### src/rtl/conv_tile_sequencer.sv
// Convolution tile sequencer: weight load, IA streaming, pipeline flush and write-back per tile.
// Optional perf_cycles counter is enabled by defining SEQ_PERF_CNT_EN.
//
// state  | meaning
// IDLE   | waiting for start, descriptor latched on acceptance
// LD_WTS | reading num_wts weight words from the ROM
// STREAM | reading ia_len IA words, then next pass or flush
// FLUSH  | ADDER_LAT+1 cycles until the last accumulate has fired
// WRBACK | route accumulator to output RAM at latched out_addr
// DONE   | one-cycle completion pulse
module conv_tile_sequencer #(
    parameter int WTS_ADDR_W = 4,
    parameter int IA_ADDR_W  = 11,
    parameter int OUT_ADDR_W = 5,
    parameter int PASS_W     = 4,
    parameter int ADDER_LAT  = 3
) (
    input  logic                  clock,
    input  logic                  reset,
    input  logic                  start,
    input  logic [WTS_ADDR_W:0]   num_wts,
    input  logic [IA_ADDR_W-1:0]  ia_base,
    input  logic [IA_ADDR_W:0]    ia_len,
    input  logic [PASS_W-1:0]     num_passes,
    input  logic [OUT_ADDR_W-1:0] out_addr,
    output logic                  busy,
    output logic                  done,
    output logic                  enable_wts_rom,
    output logic [WTS_ADDR_W-1:0] wts_bram_addr,
    output logic                  wts_rf_enable,
    output logic                  enable_ia_ram,
    output logic [IA_ADDR_W-1:0]  address_ia,
    output logic                  adder_enable,
    output logic                  accumulator_reset,
    output logic                  accumulator_enable,
    output logic                  accum_data_select,
    output logic [OUT_ADDR_W-1:0] ram_address
`ifdef SEQ_PERF_CNT_EN
    ,
    output logic [31:0]           perf_cycles
`endif
);

    localparam int CNT_W = ((IA_ADDR_W > WTS_ADDR_W) ? IA_ADDR_W : WTS_ADDR_W) + 1;

    typedef enum logic [2:0] {IDLE, LD_WTS, STREAM, FLUSH, WRBACK, DONE} state_t;

    state_t                state;
    logic [CNT_W-1:0]      cnt;
    logic [PASS_W-1:0]     pass_cnt;
    logic [PASS_W-1:0]     l_passes_m1;
    logic [WTS_ADDR_W:0]   l_num_wts;
    logic [IA_ADDR_W-1:0]  l_ia_base;
    logic [IA_ADDR_W:0]    l_ia_len;
    logic [OUT_ADDR_W-1:0] l_out_addr;
    logic [ADDER_LAT-1:0]  acc_dly;

    assign accumulator_enable = acc_dly[ADDER_LAT-1];

    always_ff @(posedge clock) begin
        if (reset) begin
            state             <= IDLE;
            cnt               <= '0;
            pass_cnt          <= '0;
            l_passes_m1       <= '0;
            l_num_wts         <= '0;
            l_ia_base         <= '0;
            l_ia_len          <= '0;
            l_out_addr        <= '0;
            acc_dly           <= '0;
            busy              <= 1'b0;
            done              <= 1'b0;
            enable_wts_rom    <= 1'b0;
            wts_bram_addr     <= '0;
            wts_rf_enable     <= 1'b0;
            enable_ia_ram     <= 1'b0;
            address_ia        <= '0;
            adder_enable      <= 1'b0;
            accumulator_reset <= 1'b0;
            accum_data_select <= 1'b0;
            ram_address       <= '0;
        end else begin
            accumulator_reset <= 1'b0;
            accum_data_select <= 1'b0;
            done              <= 1'b0;
            enable_wts_rom    <= 1'b0;
            enable_ia_ram     <= 1'b0;
            // Delay lines free-run so in-flight data drains through state changes.
            wts_rf_enable     <= enable_wts_rom;
            adder_enable      <= enable_ia_ram;
            acc_dly[0]        <= adder_enable;
            for (int i = 1; i < ADDER_LAT; i++)
                acc_dly[i] <= acc_dly[i-1];

            case (state)
                IDLE: begin
                    if (start) begin
                        l_num_wts         <= num_wts;
                        l_ia_base         <= ia_base;
                        l_ia_len          <= ia_len;
                        l_out_addr        <= out_addr;
                        l_passes_m1       <= (num_passes == '0) ? '0 : num_passes - PASS_W'(1);
                        pass_cnt          <= '0;
                        accumulator_reset <= 1'b1;
                        busy              <= 1'b1;
                        if (num_wts != '0) begin
                            state          <= LD_WTS;
                            enable_wts_rom <= 1'b1;
                            wts_bram_addr  <= '0;
                            cnt            <= CNT_W'(num_wts) - CNT_W'(1);
                        end else if (ia_len != '0) begin
                            state         <= STREAM;
                            enable_ia_ram <= 1'b1;
                            address_ia    <= ia_base;
                            cnt           <= CNT_W'(ia_len) - CNT_W'(1);
                        end else begin
                            state <= FLUSH;
                            cnt   <= CNT_W'(ADDER_LAT);
                        end
                    end
                end
                LD_WTS: begin
                    if (cnt != '0) begin
                        enable_wts_rom <= 1'b1;
                        wts_bram_addr  <= wts_bram_addr + WTS_ADDR_W'(1);
                        cnt            <= cnt - CNT_W'(1);
                    end else if (l_ia_len != '0) begin
                        state         <= STREAM;
                        enable_ia_ram <= 1'b1;
                        address_ia    <= l_ia_base;
                        cnt           <= CNT_W'(l_ia_len) - CNT_W'(1);
                    end else begin
                        state <= FLUSH;
                        cnt   <= CNT_W'(ADDER_LAT);
                    end
                end
                STREAM: begin
                    if (cnt != '0) begin
                        enable_ia_ram <= 1'b1;
                        address_ia    <= address_ia + IA_ADDR_W'(1);
                        cnt           <= cnt - CNT_W'(1);
                    end else if (pass_cnt != l_passes_m1) begin
                        pass_cnt <= pass_cnt + PASS_W'(1);
                        if (l_num_wts != '0) begin
                            state          <= LD_WTS;
                            enable_wts_rom <= 1'b1;
                            wts_bram_addr  <= '0;
                            cnt            <= CNT_W'(l_num_wts) - CNT_W'(1);
                        end else begin
                            enable_ia_ram <= 1'b1;
                            address_ia    <= l_ia_base;
                            cnt           <= CNT_W'(l_ia_len) - CNT_W'(1);
                        end
                    end else begin
                        state <= FLUSH;
                        cnt   <= CNT_W'(ADDER_LAT);
                    end
                end
                FLUSH: begin
                    if (cnt != '0) begin
                        cnt <= cnt - CNT_W'(1);
                    end else begin
                        state             <= WRBACK;
                        accum_data_select <= 1'b1;
                        ram_address       <= l_out_addr;
                    end
                end
                WRBACK: begin
                    state <= DONE;
                    done  <= 1'b1;
                    busy  <= 1'b0;
                end
                default: state <= IDLE;
            endcase
        end
    end

`ifdef SEQ_PERF_CNT_EN
    // Counts every non-idle cycle including DONE, then holds until the next accepted start.
    always_ff @(posedge clock) begin
        if (reset)
            perf_cycles <= '0;
        else if (state == IDLE) begin
            if (start)
                perf_cycles <= '0;
        end else if (perf_cycles != '1)
            perf_cycles <= perf_cycles + 32'd1;
    end
`endif

endmodule

### config.mk
export PLATFORM = asap7
export DESIGN_NAME = conv_tile_sequencer
export DESIGN_NICKNAME = d
export VERILOG_FILES = /design/src/rtl/conv_tile_sequencer.sv
export SDC_FILE = /design/constraint.sdc
export NUM_CORES = 1
export LEC_CHECK = 0
export BUFFER_PORTS_ARGS = -buffer_cell BUFx2_ASAP7_75t_R
export CORE_MARGIN = 1.2
export CORE_UTILIZATION = 35
export CORNER = TC
export DETAILED_ROUTE_END_ITERATION = 8
export HOLD_SLACK_MARGIN = 3.0
export PLACE_DENSITY_LB_ADDON = 0.2
export SLEW_MARGIN = 15
export SYNTH_ARGS = -nofsm -noshare
export SYNTH_HDL_FRONTEND = slang
export SYNTH_SLANG_ARGS = --single-unit
### constraint.sdc
# times in ps, capacitances in fF
create_clock -name clock -period 352 [get_ports clock]
set_input_delay 70.4 -clock clock [delete_from_list [all_inputs] [get_ports clock]]
set_output_delay 70.4 -clock clock [all_outputs]
set_load 10 [all_outputs]
After elaboration in Yosys (flattened, before gate mapping)
Index checks and enable logic that the tools add are counted.
- add/subtract/negate cells: 9
- eq/ne operators: 20
- mux-type cells: 62
- bitwise logic cells: 3
- reduce and logical (&&, ||, !) cells: 21
- operator list (cell ; number):
    12-bit 2-to-1 mux ; 9
    11-bit 2-to-1 mux ; 8
    12-bit one-hot mux with 4 select lines ; 1
    4-bit 2-to-1 mux ; 10
    12-bit nonzero test ; 3
    12-bit by 1-bit subtractor with 12-bit output, second input constant ; 3
    11-bit one-hot mux with 3 select lines ; 1
    2-bit != test, second input constant ; 12
    1-bit 2-to-1 mux ; 20
    3-bit 2-to-1 mux ; 6
    3-bit one-hot mux with 5 select lines ; 1
    4-bit one-hot mux with 3 select lines ; 1
    5-bit by 1-bit subtractor with 6-bit output, second input constant ; 2
    11-bit by 1-bit adder with 11-bit output, second input constant ; 1
    5-bit nonzero test ; 2
    3-bit != test, second input constant ; 3
    4-bit by 1-bit adder with 4-bit output, second input constant ; 2
    4-bit one-hot mux with 2 select lines ; 1
    8-bit AND reduction ; 1
    7-bit AND reduction ; 1
    3-bit by 2-bit equality test with 1-bit output, second input constant ; 2
    1-bit one-hot mux with 3 select lines ; 2
    2-bit AND reduction ; 3
    5-bit AND reduction ; 1
    15 further kinds ; 19
- flip-flop bits (word level): 87
- bits of input ports: 40
- output and inout bits: 29
- logic and storage cells: 135

Logic depth before layout (Yosys ltp)
Gate-level depths: netlist (run 1).
- depth after elaboration: 5
- gate-level depth with buffers: 9
- depth with buffers taken out: 6

Worst setup path after synthesis (run 1)
No wires, ideal clock.
- kind: reg2reg
- start: register cnt[0]
- end: register cnt[10]
- setup time: 20.1 ps
- arrival: 335.1 ps
- data required time: 331.9 ps
- slack: -3.2 ps
- stages on the path, launching flop included: 9
- buffers on the path: 2
- period minus slack after synthesis: 355.2 ps
- cells stage by stage: DFFHQNx1 -> AND5x1 -> AND4x1 -> BUFx3 -> NAND2x1 -> NAND2x1 -> BUFx2 -> AO21x1 -> OA211x2
- cells in the longest elaborated chain, start to end: 3
- elaborated cells between the ends (all ways): 8
- those cells by class: add/sub: 1; eq/ne: 1; mux: 4; reduce/logical: 2
- ends and longest elaborated chain (element ; line ; text):
    from (decl) ; 49 ; logic [CNT_W-1:0] cnt;
    from (signal assigned) ; 110 ; cnt <= CNT_W'(num_wts) - CNT_W'(1);
    from (signal assigned) ; 115 ; cnt <= CNT_W'(ia_len) - CNT_W'(1);
    from (signal assigned) ; 118 ; cnt <= CNT_W'(ADDER_LAT);
    12-bit by 1-bit subtractor with 12-bit output or 12-bit nonzero test (tied branches) ; -- ;
    12-bit 2-to-1 mux, or another cell as far along ; 160 ; if (cnt != '0) begin
    12-bit one-hot mux with 4 select lines or 3-bit AND reduction (tied branches) ; -- ;
Parallel ways exist; a longest one is shown, timed or not. The select of a mux whose other input is x is not followed.
A chain may end at the register's enable or synchronous reset.

Worst setup path in the final report (run 1)
- start: register cnt[8]
- end: register wts_bram_addr[0]
- cells in the longest elaborated chain, start to end: 3
- elaborated cells between the ends (all ways): 4
- those cells by class: eq/ne: 2; reduce/logical: 2
- ends and longest elaborated chain (element ; line ; text):
    12-bit nonzero test (*) ; 123, 138 ;
    2-bit != test (no source line) ; -- ;
    7-bit AND reduction (no source line) (*) ; -- ;
    to (signal assigned) ; 125 ; wts_bram_addr <= wts_bram_addr + WTS_ADDR_W'(1);
    to (decl) ; 29 ; output logic [WTS_ADDR_W-1:0] wts_bram_addr,
Every way passes the cells marked *; elsewhere a longest branch is shown, timed or not.

==> flow_summary_export.csv, run 1 <==
group,metric,value,unit
sta,finalSetupTns,0,ps
worst_setup_path,critPathLaunchType,"flip-flop",
sta,min_period,336,ps
sta,finClkSkew,5.23,ps
clocking,path_clk_slew,28,ps
floorplanning,design.core.area,214,um^2
synthesis,yosys_register_bits,87,
floorplanning,dieArea,294,um^2
power_and_ir_drop,irDropWorstVdd,0.00383,V
synthesis,synth_comb_area_leader,"compound AO/OA/AOI/OAI gates",
final_layout,syn_to_final_growth,16.4,%
floorplanning,die_w,17.2,um
floorplanning,io_pins,69,
synthesis,synth-async-reset-ratio,0,%
global_routing,gr-usage-all-layers,7.23,%
clocking,clk_latency,67,ps
clocking,cts.sinks,87,
worst_setup_path,arrival,400,ps
detailed_routing,vias,5823,
place,dp_hpwl,1350,um
clocking,cts_inserted_buffers,9,
global_routing,grt_pass1_vias,5326,
sta,post-route-period-util,95.3,%
final_layout,layout-drive-gt1-share,44.9,%
place,io_buffers,68,
min_path,whs_path_depth,2,
worst_setup_path,crit_fanout,16,
synthesis,synthSimpleGateAreaFrac,22.6,%
place,place_congestion,0.570,
synthesis,synthCells,594,
sta,fmax,2.98,GHz
sta,hold_viol_final,0,
detailed_routing,wl,1770,um
synthesis,seq_area_frac_synth,33.3,%
final_layout,nNetsFinal,736,
worst_setup_path,crit_required,417,ps
synthesis,synthFlopType,"DFFHQNx1",
power_and_ir_drop,p_per_area,19700,nW/um^2
clocking,cts_tree,"done",
detailed_routing,drtPass1Iterations,4,
final_layout,n_antenna_cell,0,
synthesis,synthesis.area,76.2,um^2
floorplanning,fp-row-count,54,
worst_setup_path,crit_path_end_kind,"flip-flop",
outcome,status,"finished clean",
synthesis,synth_fa_ha_area_share,0,%
floorplanning,chipHeight,17.2,um
clocking,postCtsHoldBufs,0,
clocking,clockBufferDepth,2,
clocking,htreeDepth,3,
final_layout,utilization,41.4,%
detailed_routing,antenna_left,0,
sta,relSlewSlack,67.9,%
synthesis,syn_nets,634,
clocking,root_buffer,"BUFx4",
final_layout,fillers,1088,
synthesis,ys_warn_count,1,
global_routing,grt_max_degree,52,
synthesis,syn_avg_cell_area,0.128,um^2
global_routing,grt_pass1_wl,2780,um
detailed_routing,wire_per_inst,2.19,um
detailed_routing,avgViaCountPerCell,7.20,
worst_setup_path,reg2reg_depth,8,
power_and_ir_drop,p_leak,0.0775,uW
synthesis,synth_xor_area_share,8.21,%
min_path,hp-class,"input port to flip-flop",
synthesis,synth_cell_types,30,
sta,rsz0062_at_grt,"false",
sta,worst_pin_slew,103,ps
synthesis,synth-compound-area-share,28.8,%
sta,slew_viol_final,0,
run,cap_violations,0,
worst_setup_path,worstSetupPathType,"flip-flop to flip-flop",
floorplanning,start_util,35.6,%
sta,setup_violations,0,
detailed_routing,drc,0,
detailed_routing,drtIter0Drc,153,
global_routing,grt_overflow,0,
## cells in the final DEF, fill, tap and decap left out, types with 17 or more instances in the layout
master,n
AO21x1,25
BUFx3,54
XNOR2x2,33
OA21x2,17
DFFHQNx1,87
NAND2x1,39
AND3x1,35
OA211x2,67
OR2x2,32
INVx1,64
NOR2x1,23
BUFx2,68
## path summary, 6_finish.rpt
kind                              start                             to  slack, ps
hold / removal                    start   accumulator_reset$_SDFF_PP0_         26
setup / recovery    cnt[8]$_SDFFE_PP0P_  wts_bram_addr[0]$_SDFFE_PP0P_         16
hold reg to reg   acc_dly[1]$_SDFF_PP0_          acc_dly[2]$_SDFF_PP0_         45
setup reg to reg    cnt[8]$_SDFFE_PP0P_  wts_bram_addr[0]$_SDFFE_PP0P_         16
## registers in the layout, indices dropped and copies added (netlist names)
| register | flops |
|---|---|
| l_ia_len | 12 |
| acc_dly | 3 |
| ram_address | 5 |
| busy | 1 |
| l_ia_base | 11 |
| accum_data_select | 1 |
| adder_enable | 1 |
| l_num_wts | 5 |
| enable_wts_rom | 1 |
| wts_bram_addr | 4 |
| wts_rf_enable | 1 |
| address_ia | 11 |
| l_passes_m1 | 4 |
| state | 3 |
| enable_ia_ram | 1 |
| cnt | 12 |
| l_out_addr | 5 |
| accumulator_reset | 1 |
| pass_cnt | 4 |
| done | 1 |
## area by class of cell
type | instances | area, um^2 | share of cell area, %
flip-flops and latches | 87 | 25.4 | 28.6
well taps | 108 | 3.15 | 3.55
clock buffers | 13 | 1.47 | 1.66
multi-input cells | 409 | 45.5 | 51.3
repair buffers | 125 | 10.1 | 11.4
inverters | 64 | 2.80 | 3.16
clock inverters | 3 | 0.277 | 0.313
## metal layers
layer	vias to the layer above	global-route usage, %	wire length (um)
M7	-	0	0
M6	0	0	0
M5	0	2.06	44
M4	48	1.79	115
M3	265	13.6	820
M2	3195	17.7	791
M1	2315	-	-
## through the flow
step / instances / cell area (um^2) / worst slack, ps / power (uW) / hold slack, ps
after CTS: 809 / 88.6 / 10.4 / 1750 / 23.6
after global routing: 809 / 88.6 / 4.50 / 1820 / 22.3
final: 809 / 88.6 / 16.4 / 1750 / 26.4
after floorplan: 594 / 76.2 / 1.07 / 1380 / 45.1
after detailed placement: 793 / 86.8 / -11.3 / 1580 / 46.2
after global placement: 793 / 86.8 / -9.94 / 1570 / 45.5
## what timing repair did
action | CTS | global route
setup buffers | 0 | 0
resized for setup | 0 | 1
hold endpoints to repair | 0 | 0
setup endpoints to repair | 0 | 3
## power by group
part	internal [uW]	switching, uW	leakage (uW)
clock network	78.2	106	0.00212
registers	447	72.6	0.0195
logic	487	560	0.0559
## cells by family (layout without fill, tap and decap cells)
| family | count (synthesis) | after routing |
|---|---|---|
| xor+xnor | 39 | 39 |
| flops | 87 | 87 |
| simple gates | 189 | 189 |
| buf+inv | 98 | 205 |
| compound gates | 181 | 181 |
## synth_stat cells (7+ instances only)
library cell | instances | share of area (%)
AO221x1 | 12 | 2.3
DFFHQNx1 | 87 | 33
AND4x1 | 10 | 1.3
AO32x1 | 7 | 1.1
OR4x1 | 9 | 1.2
BUFx2 | 31 | 3.0
OR2x2 | 32 | 3.7
NOR2x1 | 23 | 2.6
OA211x2 | 67 | 10
XNOR2x2 | 33 | 7.0
AOI211x1 | 13 | 3.0
AOI21x1 | 13 | 2.0
OA21x2 | 17 | 2.3
AND2x2 | 16 | 1.8
AO21x1 | 25 | 2.9
NAND2x1 | 40 | 4.6
AND3x1 | 35 | 4.0
INVx1 | 64 | 3.7
OAI21x1 | 13 | 2.0
OR3x1 | 16 | 1.8
## critical path, stage by stage (launching register included)
cell and delay (ps):
DFFHQNx1 65, AND3x1 38, AND4x1 53, BUFx6f 35, BUFx3 29, OA22x2 29, AND2x2 27, XNOR2x2 36
AND2x2 19
Note: power is estimated with default switching activity, not from simulation.
==> run 2: changes to the inputs <==
ABC_AREA = 1   (was not set)
clock period = 410 ps   (was 352 ps; I/O delays follow)
==> run 2 against run 1 <==
Register-to-register slack improved by 36 ps. Critical path depth increased by 1. Critical path type unchanged. Combinational power decreased by 15%. Die area increased by 6.3%. Cell area increased by 2.9%. Global-route usage decreased by 0.53 points. Highest routed layer unchanged. Sequential share of layout area decreased by 0.81 points. Sequential power decreased by 18%. Clock-buffer cell count decreased by 3. Worst hold slack improved by 6.1 ps.
==> flow_summary_export.csv, run 2 <==
group,metric,value,unit
outcome,status,"finished clean",
synthesis,synthFlopType,"DFFHQNx1",
place,place_congestion,0.546,
clocking,ctsResizeCount,0,
worst_setup_path,crit_path_end_kind,"flip-flop",
detailed_routing,drc,0,
global_routing,grt_max_degree,39,
detailed_routing,drtPass1Iterations,4,
detailed_routing,drtIter0Drc,59,
clocking,cts_tree,"done",
synthesis,syn_avg_cell_area,0.125,um^2
worst_setup_path,crit_start,"state[1]$_SDFFE_PP0P_",
global_routing,grt_pass1_vias,5367,
worst_setup_path,worstSetupPathType,"flip-flop to flip-flop",
synthesis,synthesis.area,81.8,um^2
final_layout,layout-drive-gt1-share,26.2,%
synthesis,ys_top_cells_by_count,"INVx1, DFFHQNx1, NOR2x1, NAND2x1",
sta,worst_pin_slew,116,ps
sta,slew_viol_final,0,
final_layout,layout_common_cells,"INVx1, DFFHQNx1, NOR2x1",
global_routing,gr-usage-all-layers,6.70,%
floorplanning,die_w,17.7,um
clocking,path_clk_slew,30,ps
final_layout,syn_to_final_growth,11.6,%
clocking,cts.sinks,87,
synthesis,synth_top_area_share,31.0,%
sta,whs,32.5,ps
synthesis,synth_area_leaders,"DFFHQNx1, NOR2x1, AOI21x1, OAI21x1, NAND2x1",
power_and_ir_drop,irDropWorstVdd,0.00363,V
synthesis,synthCells,655,
worst_setup_path,critPathLaunchType,"flip-flop",
sta,min_period,358,ps
worst_setup_path,crit_chain,"INVx1 > NOR2x2 > INVx2 > AOI21x1 > NAND2x2 > NAND2x2 > NOR2x2 > NOR2x1 > NOR2x1",
synthesis,synth-async-reset-ratio,0,%
clocking,postCtsHoldBufs,0,
floorplanning,fp-row-count,56,
synthesis,seq_area_frac_synth,31.0,%
detailed_routing,avgViaCountPerCell,6.54,
synthesis,synth.most_common_cell,"INVx1",
floorplanning,io_pins,69,
synthesis,yosys.area.top_type,"DFFHQNx1",
min_path,hp-start,"out_addr[1]",
worst_setup_path,regToRegSetupSlack,52,ps
detailed_routing,wl,1700,um
final_layout,fin_area,91.2,um^2
worst_setup_path,crit_fanout,12,
worst_setup_path,critical_path.top_delay_family,"simple AND/OR/NAND/NOR gates",
worst_setup_path,worst-path-buf-inv,2,
worst_setup_path,arrival,413,ps
sta,finClkSkew,4.97,ps
global_routing,grt_overflow,0,
place,io_buffers,68,
power_and_ir_drop,p_leak,0.0720,uW
clocking,postCtsSetupRepairBufs,0,
sta,hold_viol_final,0,
synthesis,yosys_register_bits,87,
power_and_ir_drop,p_per_area,16200,nW/um^2
floorplanning,chipHeight,17.7,um
worst_setup_path,crit_required,465,ps
floorplanning,design.core.area,230,um^2
detailed_routing,vias,5505,
floorplanning,start_util,35.5,%
final_layout,n_antenna_cell,0,
synthesis,ys_warn_count,1,
clocking,cts_inserted_buffers,9,
clocking,root_buffer,"BUFx4",
min_path,hp-class,"input port to flip-flop",
run,cap_violations,0,
place,dpl_cell_area,89.1,um^2
worst_setup_path,cp_slowest_cell,"DFFHQNx1",
clocking,clk_latency,67,ps
final_layout,nNetsFinal,765,
final_layout,reg_top3,"cnt: 12 flops, l_ia_len: 12 flops",
place,dp_hpwl,1340,um
sta,relSlewSlack,63.7,%
floorplanning,dieArea,313,um^2
sta,setup_violations,0,
sta,post-route-period-util,87.3,%
worst_setup_path,worst_r2r_startpoint,"state[1]$_SDFFE_PP0P_",
sta,rsz0062_at_grt,"false",
sta,fmax,2.79,GHz
detailed_routing,antenna_left,0,
sta,finalSetupTns,0,ps
clocking,htreeDepth,3,
detailed_routing,wire_per_inst,2.02,um
worst_setup_path,cpPeakStageDelay,74,ps
synthesis,syn_nets,695,
final_layout,final_common_cell,"INVx1",
synthesis,synth_cell_types,36,
clocking,clockBufferDepth,2,
global_routing,grt_pass1_wl,2750,um
-- run 2: cell count changes after synthesis, sizes merged, moves of 31 or more --
cell | before | now
AOI21 | 13 | 50
NAND2 | 40 | 71
OAI21 | 13 | 50
AND3 | 35 | 4
INV | 64 | 105
OA211 | 67 | 2
NOR2 | 23 | 79
-- run 2: where the power goes --
part           internal, uW  switching (uW)
clock network          59.4             100
registers               366            59.6
logic                   311             581
total                   736             741
-- run 2: metal layers --
layer / vias to the layer above / wire length, um / GRT usage [%]
M1: 2283 / - / -
M2: 2984 / 757 / 16.2
M3: 195 / 808 / 13.0
M4: 43 / 98 / 1.94
M5: 0 / 36 / 1.54
M6: 0 / 0 / 0
M7: - / 0 / 0
-- run 2: final timing paths --
check                               endpoint  depth (start not counted)
setup / recovery  address_ia[5]$_SDFFE_PP0P_                          9
hold / removal    l_out_addr[1]$_SDFFE_PP0P_                          2
setup reg to reg  address_ia[5]$_SDFFE_PP0P_                          9
hold reg to reg        acc_dly[2]$_SDFF_PP0_                          1
-- run 2: cells by family (layout without fill, tap and decap cells) --
logic type             Yosys count  after routing  synth area share, %
AND/OR/NAND/NOR                213            213                 26.5
AO/OA/AOI/OAI                  197            197                 27.7
buffers and inverters          123            198                 7.90
flip-flops                      87             87                 31.0
XOR/XNOR                        35             35                 6.87
-- run 2: cell type report --
class / count / area [um^2]
clock buffers: 10 / 1.12
inverters: 105 / 4.74
repair buffers: 77 / 5.74
flip-flops and latches: 87 / 25.4
clock inverters: 6 / 1.04
well taps: 112 / 3.27
multi-input cells: 445 / 49.9
fillers: 1181 / 139
-- run 2: worst reg2reg max path, delay by kind of cell (launching register included) --
family | cells | stage delay [ps]
AO/OA/AOI/OAI | 1 | 31
AND/OR/NAND/NOR | 6 | 164
buffers and inverters | 2 | 78
flip-flops | 1 | 74
-- run 2: through the flow --
step           setup slack (ps)  total power, uW  util, %  instances
6_report                   52.0             1480     39.6        842
3_5_place_dp               51.0             1330     38.7        826
5_1_grt                    32.9             1540     39.6        842
2_1_floorplan              80.0             1230        -        655
3_3_place_gp               55.8             1330     38.7        826
4_1_cts                    50.5             1490     39.6        842
==> run 3: changes to the inputs <==
CORE_ASPECT_RATIO = 0.9   (was not set)
==> run 3 against run 2 <==
Critical path depth unchanged. Final cell count decreased by 0.59%. Power increased by 0.96%. Sequential power about the same. Sequential cell count unchanged. Worst hold slack improved by 1.5 ps. Clock-buffer cell count increased by 2. Sequential share of layout area increased by 0.076 points. Global-route usage increased by 0.14 points. Combinational power about the same. First-iteration DRC count increased by 75%. Maximum frequency increased by 0.36%.
==> flow_summary_export.csv, run 3 (synthesis results as in run 2) <==
group,metric,value,unit
outcome,status,"finished clean",
detailed_routing,wl,1720,um
sta,setup_violations,0,
sta,fmax,2.80,GHz
clocking,clockBufferDepth,2,
worst_setup_path,crit_fanout,11,
detailed_routing,m2_length,783,um
global_routing,grt_overflow,0,
clocking,cts_tree,"done",
floorplanning,design.core.area,230,um^2
floorplanning,chipHeight,16.9,um
final_layout,nNetsFinal,767,
place,io_buffers,68,
min_path,whs_path_depth,2,
sta,finalSetupTns,0,ps
min_path,hp-class,"input port to flip-flop",
detailed_routing,antenna_left,0,
worst_setup_path,crit_required,463,ps
clocking,htreeDepth,3,
clocking,cts_inserted_buffers,9,
detailed_routing,vias,5620,
worst_setup_path,crit_path_end_kind,"flip-flop",
final_layout,layout-drive-gt1-share,26.3,%
worst_setup_path,cp_slowest_cell,"NAND3x1",
worst_setup_path,cp-endpoint,"address_ia[2]$_SDFFE_PP0P_",
worst_setup_path,critPathLaunchType,"flip-flop",
sta,finClkSkew,4.47,ps
sta,whs,34.0,ps
clocking,ctsResizeCount,0,
final_layout,reg_top3,"cnt: 12 flops, l_ia_len: 12 flops",
floorplanning,die_w,18.5,um
place,place_inst,822,
final_layout,n_antenna_cell,0,
final_layout,final_cells,837,
power_and_ir_drop,irDropWorstVdd,0.00448,V
sta,relSlewSlack,58.7,%
worst_setup_path,cpMostUsedCell,"NOR2x2",
detailed_routing,drtIter0Drc,103,
floorplanning,io_pins,69,
final_layout,final_common_cell,"INVx1",
power_and_ir_drop,p_per_area,16400,nW/um^2
global_routing,grt_pass1_wl,2740,um
global_routing,grtUsagem3,13.1,%
clocking,root_buffer,"BUFx4",
worst_setup_path,crit_chain,"INVx1 > NAND2x1 > NOR2x2 > INVx2 > AOI21x1 > NAND2x2 > NAND3x1 > NOR2x1 > NOR2x2",
worst_setup_path,crit_start,"state[0]$_SDFFE_PP0P_",
worst_setup_path,reg2reg_depth,9,
sta,post-route-period-util,87.0,%
sta,slew_viol_final,0,
detailed_routing,dr_wl_m3,797,um
worst_setup_path,worstSetupPathType,"flip-flop to flip-flop",
floorplanning,dieArea,313,um^2
detailed_routing,drc,0,
worst_setup_path,arrival,410,ps
global_routing,gr-usage-all-layers,6.85,%
detailed_routing,route.m4.wl,101,um
clocking,cts.sinks,87,
global_routing,grt_pass1_vias,5334,
final_layout,layout_common_cells,"INVx1, DFFHQNx1, NOR2x1, BUFx2, NAND2x1",
power_and_ir_drop,p_total,1490,uW
sta,min_period,357,ps
detailed_routing,avgViaCountPerCell,6.71,
sta,hold_viol_final,0,
global_routing,global_route.usage.m2,16.5,%
place,dp_hpwl,1370,um
worst_setup_path,critical_path.top_delay_family,"simple AND/OR/NAND/NOR gates",
floorplanning,fp-row-count,53,
clocking,postCtsSetupRepairBufs,0,
worst_setup_path,worst-path-buf-inv,2,
worst_setup_path,cpPeakStageDelay,70,ps
global_routing,grt_use_m4,2.10,%
clocking,clk_latency,66,ps
clocking,path_clk_slew,28,ps
detailed_routing,wire_per_inst,2.06,um
clocking,postCtsHoldBufs,0,
power_and_ir_drop,p_leak,0.0726,uW
worst_setup_path,regToRegSetupSlack,53,ps
place,place_congestion,0.569,
worst_setup_path,worst_r2r_startpoint,"state[0]$_SDFFE_PP0P_",
sta,worst_pin_slew,132,ps
sta,rsz0062_at_grt,"false",
run,cap_violations,0,
global_routing,grt_max_degree,34,
global_routing,grt_busiest_layer,"M2",
final_layout,syn_to_final_growth,11.3,%
worst_setup_path,r2r_end,"address_ia[2]$_SDFFE_PP0P_",
worst_setup_path,cp_num_cells,9,
detailed_routing,drtPass1Iterations,4,
floorplanning,start_util,35.6,%
[run 3: per-stage QoR]
| stage | setup WS [ps] | utilization, % | cell area [um^2] |
|---|---|---|---|
| 3_3_place_gp | 58.2 | 38.8 | 89.1 |
| 5_1_grt | 39.4 | 39.6 | 91.0 |
| 6_report | 53.3 | 39.6 | 91.0 |
| 2_1_floorplan | 80.0 | - | 81.8 |
| 3_5_place_dp | 56.5 | 38.8 | 89.1 |
| 4_1_cts | 56.7 | 39.6 | 91.0 |
[run 3: per-layer routing]
metal | vias up | part of all wire (%)
M5 | 0 | 2.4
M7 | - | 0
M3 | 205 | 46
M1 | 2286 | -
M4 | 42 | 5.9
M2 | 3087 | 45
M6 | 0 | 0
[run 3: cell type report]
type / count / area [um^2]
fillers: 1148 / 139
inverters: 105 / 4.74
multi-input cells: 445 / 49.9
well taps: 106 / 3.09
repair buffers: 79 / 5.92
clock buffers: 12 / 1.63
clock inverters: 3 / 0.277
flip-flops and latches: 87 / 25.4
[run 3: worst reg2reg max path, stage by stage (launching register included)]
cell	delay (ps)
DFFHQNx1	69
INVx1	26
NAND2x1	23
NOR2x2	34
INVx2	19
AOI21x1	30
NAND2x2	18
NAND3x1	70
NOR2x1	39
NOR2x2	15
[run 3: power by group]
part	switching [uW]	total (uW)	leakage [uW]	internal, uW
registers	60.7	426	0.0194	366
clock network	91.8	172	0.00250	80.5
logic	581	892	0.0507	311
[run 3: how the worst min path moves through the flow]
| stage | endpoint | start |
|---|---|---|
| 2_1_floorplan | acc_dly[2]$_SDFF_PP0_ | acc_dly[1]$_SDFF_PP0_ |
| 3_5_place_dp | acc_dly[2]$_SDFF_PP0_ | acc_dly[1]$_SDFF_PP0_ |
| 6_report | l_out_addr[1]$_SDFFE_PP0P_ | out_addr[1] |
| 4_1_cts | l_out_addr[3]$_SDFFE_PP0P_ | out_addr[3] |
| 5_1_grt | l_out_addr[1]$_SDFFE_PP0P_ | out_addr[1] |
| 3_3_place_gp | acc_dly[2]$_SDFF_PP0_ | acc_dly[1]$_SDFF_PP0_ |
